[config.mk]
export PLATFORM = ihp-sg13g2
export DESIGN_NAME = instruction_sequencer
export DESIGN_NICKNAME = d
export VERILOG_FILES = /design/src/rtl/instruction_sequencer.sv
export SDC_FILE = /design/constraint.sdc
export NUM_CORES = 1
export LEC_CHECK = 0
export ABC_CLOCK_PERIOD_IN_PS = 4000
export BUFFER_PORTS_ARGS = -buffer_cell sg13g2_buf_2
export CORE_MARGIN = 20
export CORE_UTILIZATION = 45
export CTS_CLUSTER_DIAMETER = 80
export DETAILED_ROUTE_END_ITERATION = 12
export PLACE_DENSITY = 0.69
export SETUP_SLACK_MARGIN = 0.05
export SLEW_MARGIN = 20
export SYNTH_ARGS = -nofsm -noshare
export SYNTH_HDL_FRONTEND = slang
export SYNTH_SLANG_ARGS = --single-unit
[constraint.sdc]
create_clock -name CLOCK -period 4 [get_ports CLOCK]
set_clock_uncertainty 0.1 [all_clocks]
set_input_delay 0.4 -clock CLOCK [delete_from_list [all_inputs] [get_ports CLOCK]]
set_output_delay 0.4 -clock CLOCK [all_outputs]
set_load 0.01 [all_outputs]
[src/rtl/instruction_sequencer.sv]
// Fetch/sequence front end of the 16-bit SIMPLE core: owns PC and IR, fetches over a
// req/ack port, steps the five phases P1..P5 and resolves branches and HLT at writeback.
module instruction_sequencer #(
    parameter logic [15:0] RESET_PC = 16'h0000,
    parameter int          CNT_W    = 32
) (
    input  logic             CLOCK,
    input  logic             RESET,
    output logic             imem_req,
    output logic [15:0]      imem_addr,
    input  logic             imem_ack,
    input  logic [15:0]      imem_rdata,
    input  logic             dmem_busy,
    input  logic [3:0]       SZCV,
    input  logic             run,
    output logic [15:0]      COMMAND,
    output logic [15:0]      PC,
    output logic [4:0]       phase,
    output logic             halted,
    output logic [CNT_W-1:0] retired
);

    typedef enum logic [2:0] {
        S_FETCH, S_DEC, S_EXE, S_MEM, S_WB, S_HALT
    } state_t;

    state_t           state_q, state_d;
    logic [15:0]      pc_q, pc_d;
    logic [15:0]      ir_q, ir_d;
    logic [CNT_W-1:0] ret_q, ret_d;

    logic        is_hlt, is_b, is_bcc, cond_ok, take;
    logic        flag_s, flag_z, flag_v;
    logic [15:0] disp;

    // Carry is not used by any branch condition.
    logic unused_carry;
    assign unused_carry = SZCV[1];

    assign flag_s = SZCV[3];
    assign flag_z = SZCV[2];
    assign flag_v = SZCV[0];

    assign is_hlt = (ir_q[15:14] == 2'b11) && (ir_q[7:4] == 4'hF);
    assign is_b   = (ir_q[15:11] == 5'b10100);
    assign is_bcc = (ir_q[15:11] == 5'b10111);
    assign disp   = {{8{ir_q[7]}}, ir_q[7:0]};

    always_comb begin
        cond_ok = 1'b0;
        case (ir_q[10:8])
            3'b000:  cond_ok = flag_z;
            3'b001:  cond_ok = flag_s ^ flag_v;
            3'b010:  cond_ok = flag_z | (flag_s ^ flag_v);
            3'b011:  cond_ok = ~flag_z;
            default: cond_ok = 1'b0;
        endcase
    end

    assign take = is_b | (is_bcc & cond_ok);

    always_comb begin
        state_d = state_q;
        pc_d    = pc_q;
        ir_d    = ir_q;
        ret_d   = ret_q;
        case (state_q)
            S_FETCH: if (imem_ack) begin
                ir_d    = imem_rdata;
                state_d = S_DEC;
            end
            S_DEC: state_d = S_EXE;
            S_EXE: state_d = S_MEM;
            S_MEM: if (!dmem_busy) state_d = S_WB;
            S_WB: begin
                ret_d   = ret_q + CNT_W'(1);
                pc_d    = take ? (pc_q + 16'd1 + disp) : (pc_q + 16'd1);
                state_d = is_hlt ? S_HALT : S_FETCH;
            end
            S_HALT: if (run) state_d = S_FETCH;
            default: state_d = S_FETCH;
        endcase
    end

    always_ff @(posedge CLOCK) begin
        if (!RESET) begin
            state_q <= S_FETCH;
            pc_q    <= RESET_PC;
            ir_q    <= 16'h0000;
            ret_q   <= '0;
        end else begin
            state_q <= state_d;
            pc_q    <= pc_d;
            ir_q    <= ir_d;
            ret_q   <= ret_d;
        end
    end

    // Outputs are masked while reset is held so nothing downstream sees a stray fetch.
    always_comb begin
        phase = 5'b00000;
        if (RESET) begin
            case (state_q)
                S_FETCH: phase = 5'b00001;
                S_DEC:   phase = 5'b00010;
                S_EXE:   phase = 5'b00100;
                S_MEM:   phase = 5'b01000;
                S_WB:    phase = 5'b10000;
                default: phase = 5'b00000;
            endcase
        end
    end

    assign imem_req  = (state_q == S_FETCH) & RESET;
    assign imem_addr = pc_q;
    assign halted    = (state_q == S_HALT) & RESET;
    assign COMMAND   = ir_q;
    assign PC        = pc_q;
    assign retired   = ret_q;

endmodule

-- Word-level counts from Yosys, hierarchy flattened
Cells that the tools add are included.
- register bits: 67
- latch bits: 0
- RAM bits: 0
- bits in read-only memories: 0
- input port bits: 25
- word-level logic and storage cells: 43
- memories: 0
- add/sub/neg operators: 3
- multipliers: 0
- divide/modulo/power cells: 0
- magnitude comparators: 0
- equal/unequal tests: 15
- shifts and indexed selects: 0
- mux-type cells: 9
- bitwise logic cells: 7
- reduce and logical (&&, ||, !) cells: 5
- operators by type and width (cell ; count):
    32-bit by 1-bit adder with 32-bit output, second input constant ; 1
    5-bit case mux with 5 select lines ; 1
    3-bit case mux with 6 select lines ; 1
    16-bit by 1-bit adder with 16-bit output, second input constant ; 1
    16-bit adder ; 1
    16-bit 2-to-1 mux ; 1
    3-bit by 2-bit equality test with 1-bit output, second input constant ; 4
    3-bit 2-to-1 mux ; 4
    5-bit equality test, second input constant ; 2
    3-bit by 1-bit equality test with 1-bit output, second input constant ; 2
    3-bit equality test, second input constant ; 2
    3-bit zero test ; 2
    2-bit inequality test, second input constant ; 3
    5-bit 2-to-1 mux ; 1
    4-bit equality test, second input constant ; 1
    1-bit case mux with 4 select lines ; 1
    1-bit bitwise AND ; 3
    3-bit AND reduction ; 1
    2-bit equality test, second input constant ; 1
    1-bit bitwise OR ; 2
    2-bit AND reduction ; 1
    1-bit logical AND ; 1
    1-bit NOT ; 1
    1-bit XOR ; 1

-- Depth between registers and ports, before layout
Gate-level depths: netlist of run 1.
- word-level depth: 6
- gate-level depth with buffers: 13
- gate-level depth less buffers: 9

-- Worst setup path after synthesis of run 1
Ideal clock, no wire load.
- kind: flip-flop to flip-flop
- start point: reg state_q[1]
- end point: reg ret_q[31], in the netlist retired[31]
- library setup time: 125 ps
- arrival time: 1838 ps
- data required time: 3775 ps
- setup slack: 1938 ps
- stages on the path, launching flop included: 12
- clock period less this slack: 2062 ps
- cells stage by stage: dfrbpq_1 -> buf_8 -> nand2b_2 -> nor4_2 -> nand4_1 -> or4_1 -> buf_4 -> or4_1 -> nor4_2 -> nand4_1 -> or3_1 -> a21oi_2
- longest elaborated chain between the ends: 1
- ends and longest elaborated chain (what ; line ; RTL):
    start: declaration ; 27 ; state_t state_q, state_d;
    start signal: assignment ; 92 ; state_q <= state_d;
    3-bit equality test ; 67 ; case (state_q)
    end signal: assignment ; 95 ; ret_q <= ret_d;
    end: declaration ; 30 ; logic [CNT_W-1:0] ret_q, ret_d;
Every way passes these cells.
A chain may end at the register's enable or synchronous reset.

-- Final worst setup path of run 1
- start point: reg pc_q[2], in the netlist PC[2]
- end point: reg pc_q[15], in the netlist PC[15]
- longest elaborated chain between the ends: 3
- ends and longest elaborated chain (what ; line ; RTL):
    start: declaration ; 28 ; logic [15:0] pc_q, pc_d;
    start signal: assignment ; 93 ; pc_q <= pc_d;
    16-bit by 1-bit adder with 16-bit output * ; 77 ; pc_d = take ? (pc_q + 16'd1 + disp) : (pc_q + 16'd1);
    16-bit adder ; 77 ;
    16-bit 2-to-1 mux * ; 77 ;
Every way passes the cells marked *; elsewhere a longest branch is shown, timed or not.

==> results of run 1 <==
-- sequential cells by signal, indices dropped and copies added, names as in the netlist --
register,cells
retired,32
COMMAND,16
PC,16
state_q,3
-- final timing paths --
check | from | endpoint | slack [ns] | depth (start not counted)
hold / removal | imem_ack | state_q[0]$_SDFFE_PN0P_ | 0.18 | 3
setup reg to reg | PC[2]$_SDFFE_PN0P_ | PC[15]$_SDFFE_PN0P_ | 1.65 | 10
hold reg to reg | retired[31]$_SDFFE_PN0P_ | retired[31]$_SDFFE_PN0P_ | 0.24 | 2
setup / recovery | PC[2]$_SDFFE_PN0P_ | PC[15]$_SDFFE_PN0P_ | 1.65 | 10
-- worst register-to-register path, stage by stage (launching register included) --
cell	delay, ns
dfrbpq_1	0.27
and3_1	0.21
buf_1	0.18
nand4_1	0.41
o21ai_1	0.11
nor4_1	0.07
o21ai_1	0.07
or3_1	0.24
nand4_1	0.23
o21ai_1	0.16
mux2_1	0.18
-- metrics by stage --
stage	hold slack (ns)	area (um^2)	setup WS [ns]	cells	power, W
2_1_floorplan	0.2252	8428	1.938	602	0.001034
3_3_place_gp	0.2111	9186	1.738	683	0.001070
3_5_place_dp	0.2319	9186	1.696	683	0.001073
4_1_cts	0.1716	9649	1.674	713	0.001592
5_1_grt	0.1733	9649	1.460	713	0.001633
6_report	0.1846	9649	1.648	713	0.001581
-- power groups by stage --
stage	Clock [W]	Sequential, W	Combinational [W]
4_1_cts	0.000529	0.000943	0.000120
3_5_place_dp	0	0.000953	0.000120
6_report	0.000518	0.000943	0.000120
2_1_floorplan	0	0.000949	0.0000848
5_1_grt	0.000557	0.000945	0.000132
3_3_place_gp	0	0.000952	0.000117
-- cell families after synthesis --
logic type      after synthesis  synth area share, %
compound gates               68                8.855
other cells                   1              0.09130
mux                          31                7.076
simple gates                239                27.07
flops                        67                41.29
xor+xnor                     43                7.852
buf+inv                      87                7.761
-- final cells by class --
cell class                      count  area (um^2)
Timing Repair Buffer              144         1245
Fill cell                         966         7377
Tie cell                           67        486.3
Clock inverter                     13        70.76
Sequential cell                    67         3282
Inverter                           24        130.6
Multi-Input combinational cell    381         4042
Clock buffer                       17        391.9
-- layer usage --
metal | vias to the layer above | part of all wire, %
Metal5 | - | 0
Metal4 | 0 | 1.9
Metal3 | 86 | 47
Metal2 | 1730 | 51
Metal1 | 2113 | -
-- layout by cell type, fill, tap and decap left out, types with 15 or more instances in the layout --
cell type and n:
dfrbpq_1 67, a21oi_1 19, tiehi 67, buf_8 16
nor2_1 75, nand4_1 17, xnor2_1 26, o21ai_1 28
xor2_1 17, nand3_1 24, nand2_1 29, nor3_1 15
inv_1 37, and2_1 40, buf_2 110, buf_1 34
mux2_1 31
==> flow_metrics.py, run 1 <==
metrics = {
    "run_status": {
        "status": "finished, violations left",
        "violations": "fanout limit",
    },
    "global_route": {
        "metal4_usage_pct": 0.01497,
        "grt_util_metal2_pct": 18.01,
        "grt_pass1_vias": 3975,
        "track_usage_pct": 7.338,
        "gr-total-overflow": 0,
        "top_usage_layer": "Metal2",
        "grt_pass1_wl_um": 25470,
        "grt_max_degree": 17,
        "antenna_found_initial": 0,
        "grt.metal3_usage_pct": 12.00,
    },
    "timing": {
        "relSlewSlack_pct": 83.32,
        "slew_viol_final": 0,
        "fmax_ghz": 0.4252,
        "period_share_pct": 58.80,
        "finalHoldViolCount": 0,
        "drv_fanout": 1,
        "worst_pin_slew_ns": 0.4184,
        "rsz0062_at_grt": "false",
        "finalCriticalPeriod_ns": 2.352,
        "fin_setup_tns_ns": 0,
        "setup_viol_count_final": 0,
    },
    "clock_tree": {
        "cts-buffers-inserted": 17,
        "clk_path_buf_depth": 2,
        "clock_sinks": 67,
        "clkTransAtPathRegs_ns": 0.04,
        "cts_resized": 0,
        "cts_tree": "built",
        "h-tree-depth": 4,
        "cts_setup_buffers": 0,
        "insertion_delay_ns": 0.34,
        "root_buffer": "buf_4",
        "ctsHoldBuffers": 0,
    },
    "synth": {
        "ys_seq_area_share_pct": 41.29,
        "ys.flop_type": "dfrbpq_1",
        "synth_cell_types": 34,
        "yosysTopAreaCell": "dfrbpq_1",
        "synthCells": 536,
        "ys_ff_latch": 67,
        "ys_warn_count": 1,
        "synthTopCellsByArea": "dfrbpq_1 (41%), mux2_1 (7.1%), nor2_1 (6.8%)",
        "synth.most_common_cell": "nor2_1",
        "synth.top_cells.by_count": "nor2_1 (75), dfrbpq_1 (67), buf_1 (58)",
        "synth_area_per_cell_um2": 14.83,
        "yosys.area.top_type_share_pct": 41.29,
        "netlist_area_um2": 7949,
    },
    "placement": {
        "io_buffers": 110,
        "dp_hpwl_um": 13030,
        "gp_congestion": 0.5546,
    },
    "power": {
        "seq_power_share_pct": 59.7,
        "switching_power_w": 0.0002843,
        "ir_drop_mv": 3.121,
        "clkPwrFrac_pct": 32.8,
        "share_comb_of_total_power_pct": 7.6,
        "p_per_area_nw_per_um2": 163.9,
        "power.leakage_nw": 504.5,
        "p_sw_share_pct": 17.98,
        "intPower_w": 0.001296,
    },
    "die": {
        "nWellTaps": 0,
        "die_width_um": 172.9,
        "start_util_pct": 46.69,
        "die_area_um2": 29900,
        "die_h_um": 172.9,
        "io_pins": 112,
        "coreArea_um2": 17030,
        "rows": 34,
    },
    "worst_setup_path": {
        "end_kind": "flip-flop",
        "worstSetupPathType": "flip-flop to flip-flop",
        "required_ns": 4.12,
        "arrival_ns": 2.47,
        "crit_top_cell": "o21ai_1",
        "worst-path-max-fanout": 8,
        "slowest_stage": "nand4_1",
        "crit_family": "simple AND/OR/NAND/NOR gates",
        "cp-start-kind": "flip-flop",
        "path_cells": "and3_1, buf_1, nand4_1, o21ai_1, nor4_1, o21ai_1, or3_1, nand4_1, o21ai_1, mux2_1",
        "cp_num_buf_inv": 1,
        "slowest_delay_ns": 0.41,
    },
    "final_layout": {
        "drive_gt1_share_pct": 18.51,
        "fin_nets": 727,
        "postLayoutCoreUtil_pct": 56.67,
        "syn2layout_area_growth_pct": 21.39,
        "diodes": 0,
    },
    "drt": {
        "wirelength_um": 16370,
        "drt_iter0_drc": 174,
        "viasPerCell": 5.511,
        "wire_per_inst_um": 22.96,
        "wl_metal3_um": 7688,
        "drtPass1Iterations": 4,
        "dr_total_vias": 3929,
        "postRouteAntennaNets": 0,
        "wl_metal4_um": 309,
        "wirelength_metal2_um": 8370,
        "drc": 0,
    },
    "job": {
        "cap_violations": 0,
    },
    "hold_path": {
        "hp-class": "input pin to flip-flop",
    },
}
Note: power is estimated with default switching activity, not from simulation.
==> inputs of run 2 (changes only) <==
ABC_AREA = 1   (was default)
ABC_CLOCK_PERIOD_IN_PS = 2430   (was 4000)
clock period = 2.43 ns   (was 4 ns; I/O delays follow)
==> run 2 against run 1 <==
Compared with the run above:
- the flow still finishes with violations (fanout limit)
- final cell count up 14%
- sequential share of layout area fell by 1.1 points
- register-to-register slack worse by 1.5 ns
- non-clock buffer count increased by 57
- synthesized cell count grew 4.1%
- flip-flop and latch count is the same
- combinational power increased by 100%
- routed wire length up 0.54%
- worst setup slack worse by 1.6 ns
- core utilization grew 5.6 points
- cell area increased by 3.5%
- critical path type is now flip-flop to output pin
- largest power group unchanged
==> flow_metrics.py, run 2 <==
metrics = {
    "worst_setup_path": {
        "cp-start-kind": "flip-flop",
        "arrival_ns": 2.00,
        "worst-path-max-fanout": 3,
        "worstSetupPathType": "flip-flop to output pin",
        "end_kind": "output pin",
        "required_ns": 2.09,
    },
    "die": {
        "die_width_um": 169.0,
        "nWellTaps": 0,
        "die_area_um2": 28580,
        "io_pins": 112,
        "die_h_um": 169.0,
        "rows": 33,
        "start_util_pct": 46.70,
        "coreArea_um2": 16050,
    },
    "final_layout": {
        "final_cell_mix": "buf_2 (114), inv_1 (85), buf_1 (83)",
        "postLayoutCoreUtil_pct": 62.26,
        "diodes": 0,
        "drive_gt1_share_pct": 23.77,
        "largest_register_ffs": 32,
        "syn2layout_area_growth_pct": 33.32,
        "final_cells": 816,
        "final_common_cell": "buf_2",
        "fin_nets": 830,
    },
    "power": {
        "ir_drop_mv": 3.955,
        "intPower_w": 0.002148,
        "p_per_area_nw_per_um2": 265.4,
        "seq_power_share_pct": 59.1,
        "total_power_w": 0.002651,
        "power.leakage_nw": 416.0,
        "clkPwrFrac_pct": 31.9,
        "p_sw_share_pct": 18.97,
        "share_comb_of_total_power_pct": 9.1,
        "switching_power_w": 0.0005031,
    },
    "job": {
        "cap_violations": 0,
    },
    "synth": {
        "ys_warn_count": 1,
        "yosys.area.top_type_share_pct": 43.80,
        "synth.top_cells.by_count": "inv_1 (76), nor2_1 (72), dfrbpq_1 (67)",
        "synth.most_common_cell": "inv_1",
        "yosysTopAreaCell": "dfrbpq_1",
        "ys_seq_area_share_pct": 43.80,
        "ys.flop_type": "dfrbpq_1",
        "ys_ff_latch": 67,
        "synth_cell_types": 30,
        "synthCells": 558,
        "synthTopCellsByArea": "dfrbpq_1 (44%), a21oi_1 (7.3%), nor2_1 (7.0%)",
        "netlist_area_um2": 7493,
        "synth_area_per_cell_um2": 13.43,
    },
    "drt": {
        "postRouteAntennaNets": 0,
        "drt_iter0_drc": 202,
        "viasPerCell": 5.055,
        "wire_per_inst_um": 20.17,
        "dr_total_vias": 4125,
        "drtPass1Iterations": 4,
        "wirelength_metal2_um": 9518,
        "wl_metal3_um": 6542,
        "wl_metal4_um": 392,
        "top_layer_used": "Metal5",
        "drc": 0,
        "wirelength_um": 16460,
    },
    "timing": {
        "relSlewSlack_pct": 88.05,
        "fmax_ghz": 0.4266,
        "finalHoldViolCount": 0,
        "period_share_pct": 96.47,
        "rsz0062_at_grt": "true",
        "drv_fanout": 1,
        "setup_viol_count_final": 0,
        "slew_viol_final": 0,
        "worst_pin_slew_ns": 0.2995,
        "finalCriticalPeriod_ns": 2.344,
    },
    "global_route": {
        "gr-total-overflow": 0,
        "antenna_found_initial": 0,
        "grt_max_degree": 17,
        "grt_pass1_vias": 3958,
        "grt_pass1_wl_um": 24600,
        "track_usage_pct": 7.531,
    },
    "clock_tree": {
        "h-tree-depth": 4,
        "insertion_delay_ns": 0.33,
        "clkTransAtPathRegs_ns": 0.03,
        "clk_path_buf_depth": 2,
        "cts_tree": "built",
        "clock_sinks": 67,
        "root_buffer": "buf_4",
        "cts-buffers-inserted": 17,
    },
    "placement": {
        "dp_cells": 730,
        "io_buffers": 110,
        "dp_hpwl_um": 12380,
        "gp_congestion": 0.5261,
    },
    "run_status": {
        "violations": "fanout limit",
        "status": "finished, violations left",
    },
    "hold_path": {
        "hp-class": "input pin to flip-flop",
    },
}
[run 2: final timing paths]
check                      startpoint  slack [ns]                        to  cells past startpoint
max           retired[1]$_SDFFE_PN0P_        0.09                retired[1]                     21
min                     imem_rdata[9]        0.02   COMMAND[9]$_SDFFE_PN0P_                      3
min reg2reg  COMMAND[10]$_SDFFE_PN0P_        0.21  COMMAND[10]$_SDFFE_PN0P_                      2
max reg2reg        PC[1]$_SDFFE_PN0P_        0.15       PC[14]$_SDFFE_PN0P_                     21
[run 2: through the flow]
stage | setup TNS, ns | area [um^2] | setup slack [ns] | hold slack (ns)
2_1_floorplan | 0 | 7972 | 0.1898 | 0.2006
3_3_place_gp | 0 | 8916 | 0.06792 | 0.1904
3_5_place_dp | -0.02166 | 8916 | -0.02166 | 0.2082
4_1_cts | 0 | 9457 | 0.05168 | 0.004977
5_1_grt | -0.1269 | 9990 | -0.1002 | 0.0007897
6_report | 0 | 9990 | 0.08566 | 0.02095
[run 2: area by class of cell]
cell class	count	area [um^2]
clock buffer	17	391.9
clock inverter	13	70.76
fill	927	6056
inverter	77	428.2
multi-input combinational	374	3623
sequential	67	3290
tie	67	486.3
timing repair buffer	201	1700
[run 2: power by group through the flow]
stage,Combinational (W),Clock [W],Sequential (W)
global placement,0.000221,0,0.00158
finish,0.000240,0.000845,0.00157
floorplan,0.000141,0,0.00158
detailed placement,0.000227,0,0.00158
CTS,0.000229,0.000865,0.00157
global route,0.000269,0.000912,0.00157
[run 2: logic make-up after synthesis]
kind of cell,Yosys count,synth area share [%]
compound gates,101,12.45
xor+xnor,34,6.586
buf+inv,116,9.734
flops,67,43.80
other cells,1,0.09685
simple gates,239,27.34
[run 2: per-layer routing]
metal / global-route usage (%) / vias up
Metal1: - / 2266
Metal2: 19.84 / 1773
Metal3: 11.26 / 84
Metal4: 0.08032 / 2
Metal5: 0 / -
[run 2: what timing repair did]
item / in CTS / in global routing
pin swaps: 6 / 30
hold endpoints to repair: 1 / 2
setup endpoints to repair: 3 / 13
gates cloned: 0 / 0
setup buffers: 7 / 46
hold buffers: 1 / 2
resized for setup: 3 / 41
[run 2: critical path, stage by stage (launching register included)]
cell	delay (ns)
dfrbpq_2	0.19
buf_1	0.06
buf_1	0.07
buf_1	0.06
buf_1	0.08
buf_1	0.09
buf_1	0.07
buf_1	0.07
buf_1	0.08
buf_1	0.07
buf_1	0.06
buf_1	0.06
buf_1	0.06
buf_1	0.06
buf_1	0.07
buf_1	0.07
buf_1	0.06
buf_1	0.07
buf_1	0.06
buf_1	0.06
buf_1	0.10
buf_2	0.11
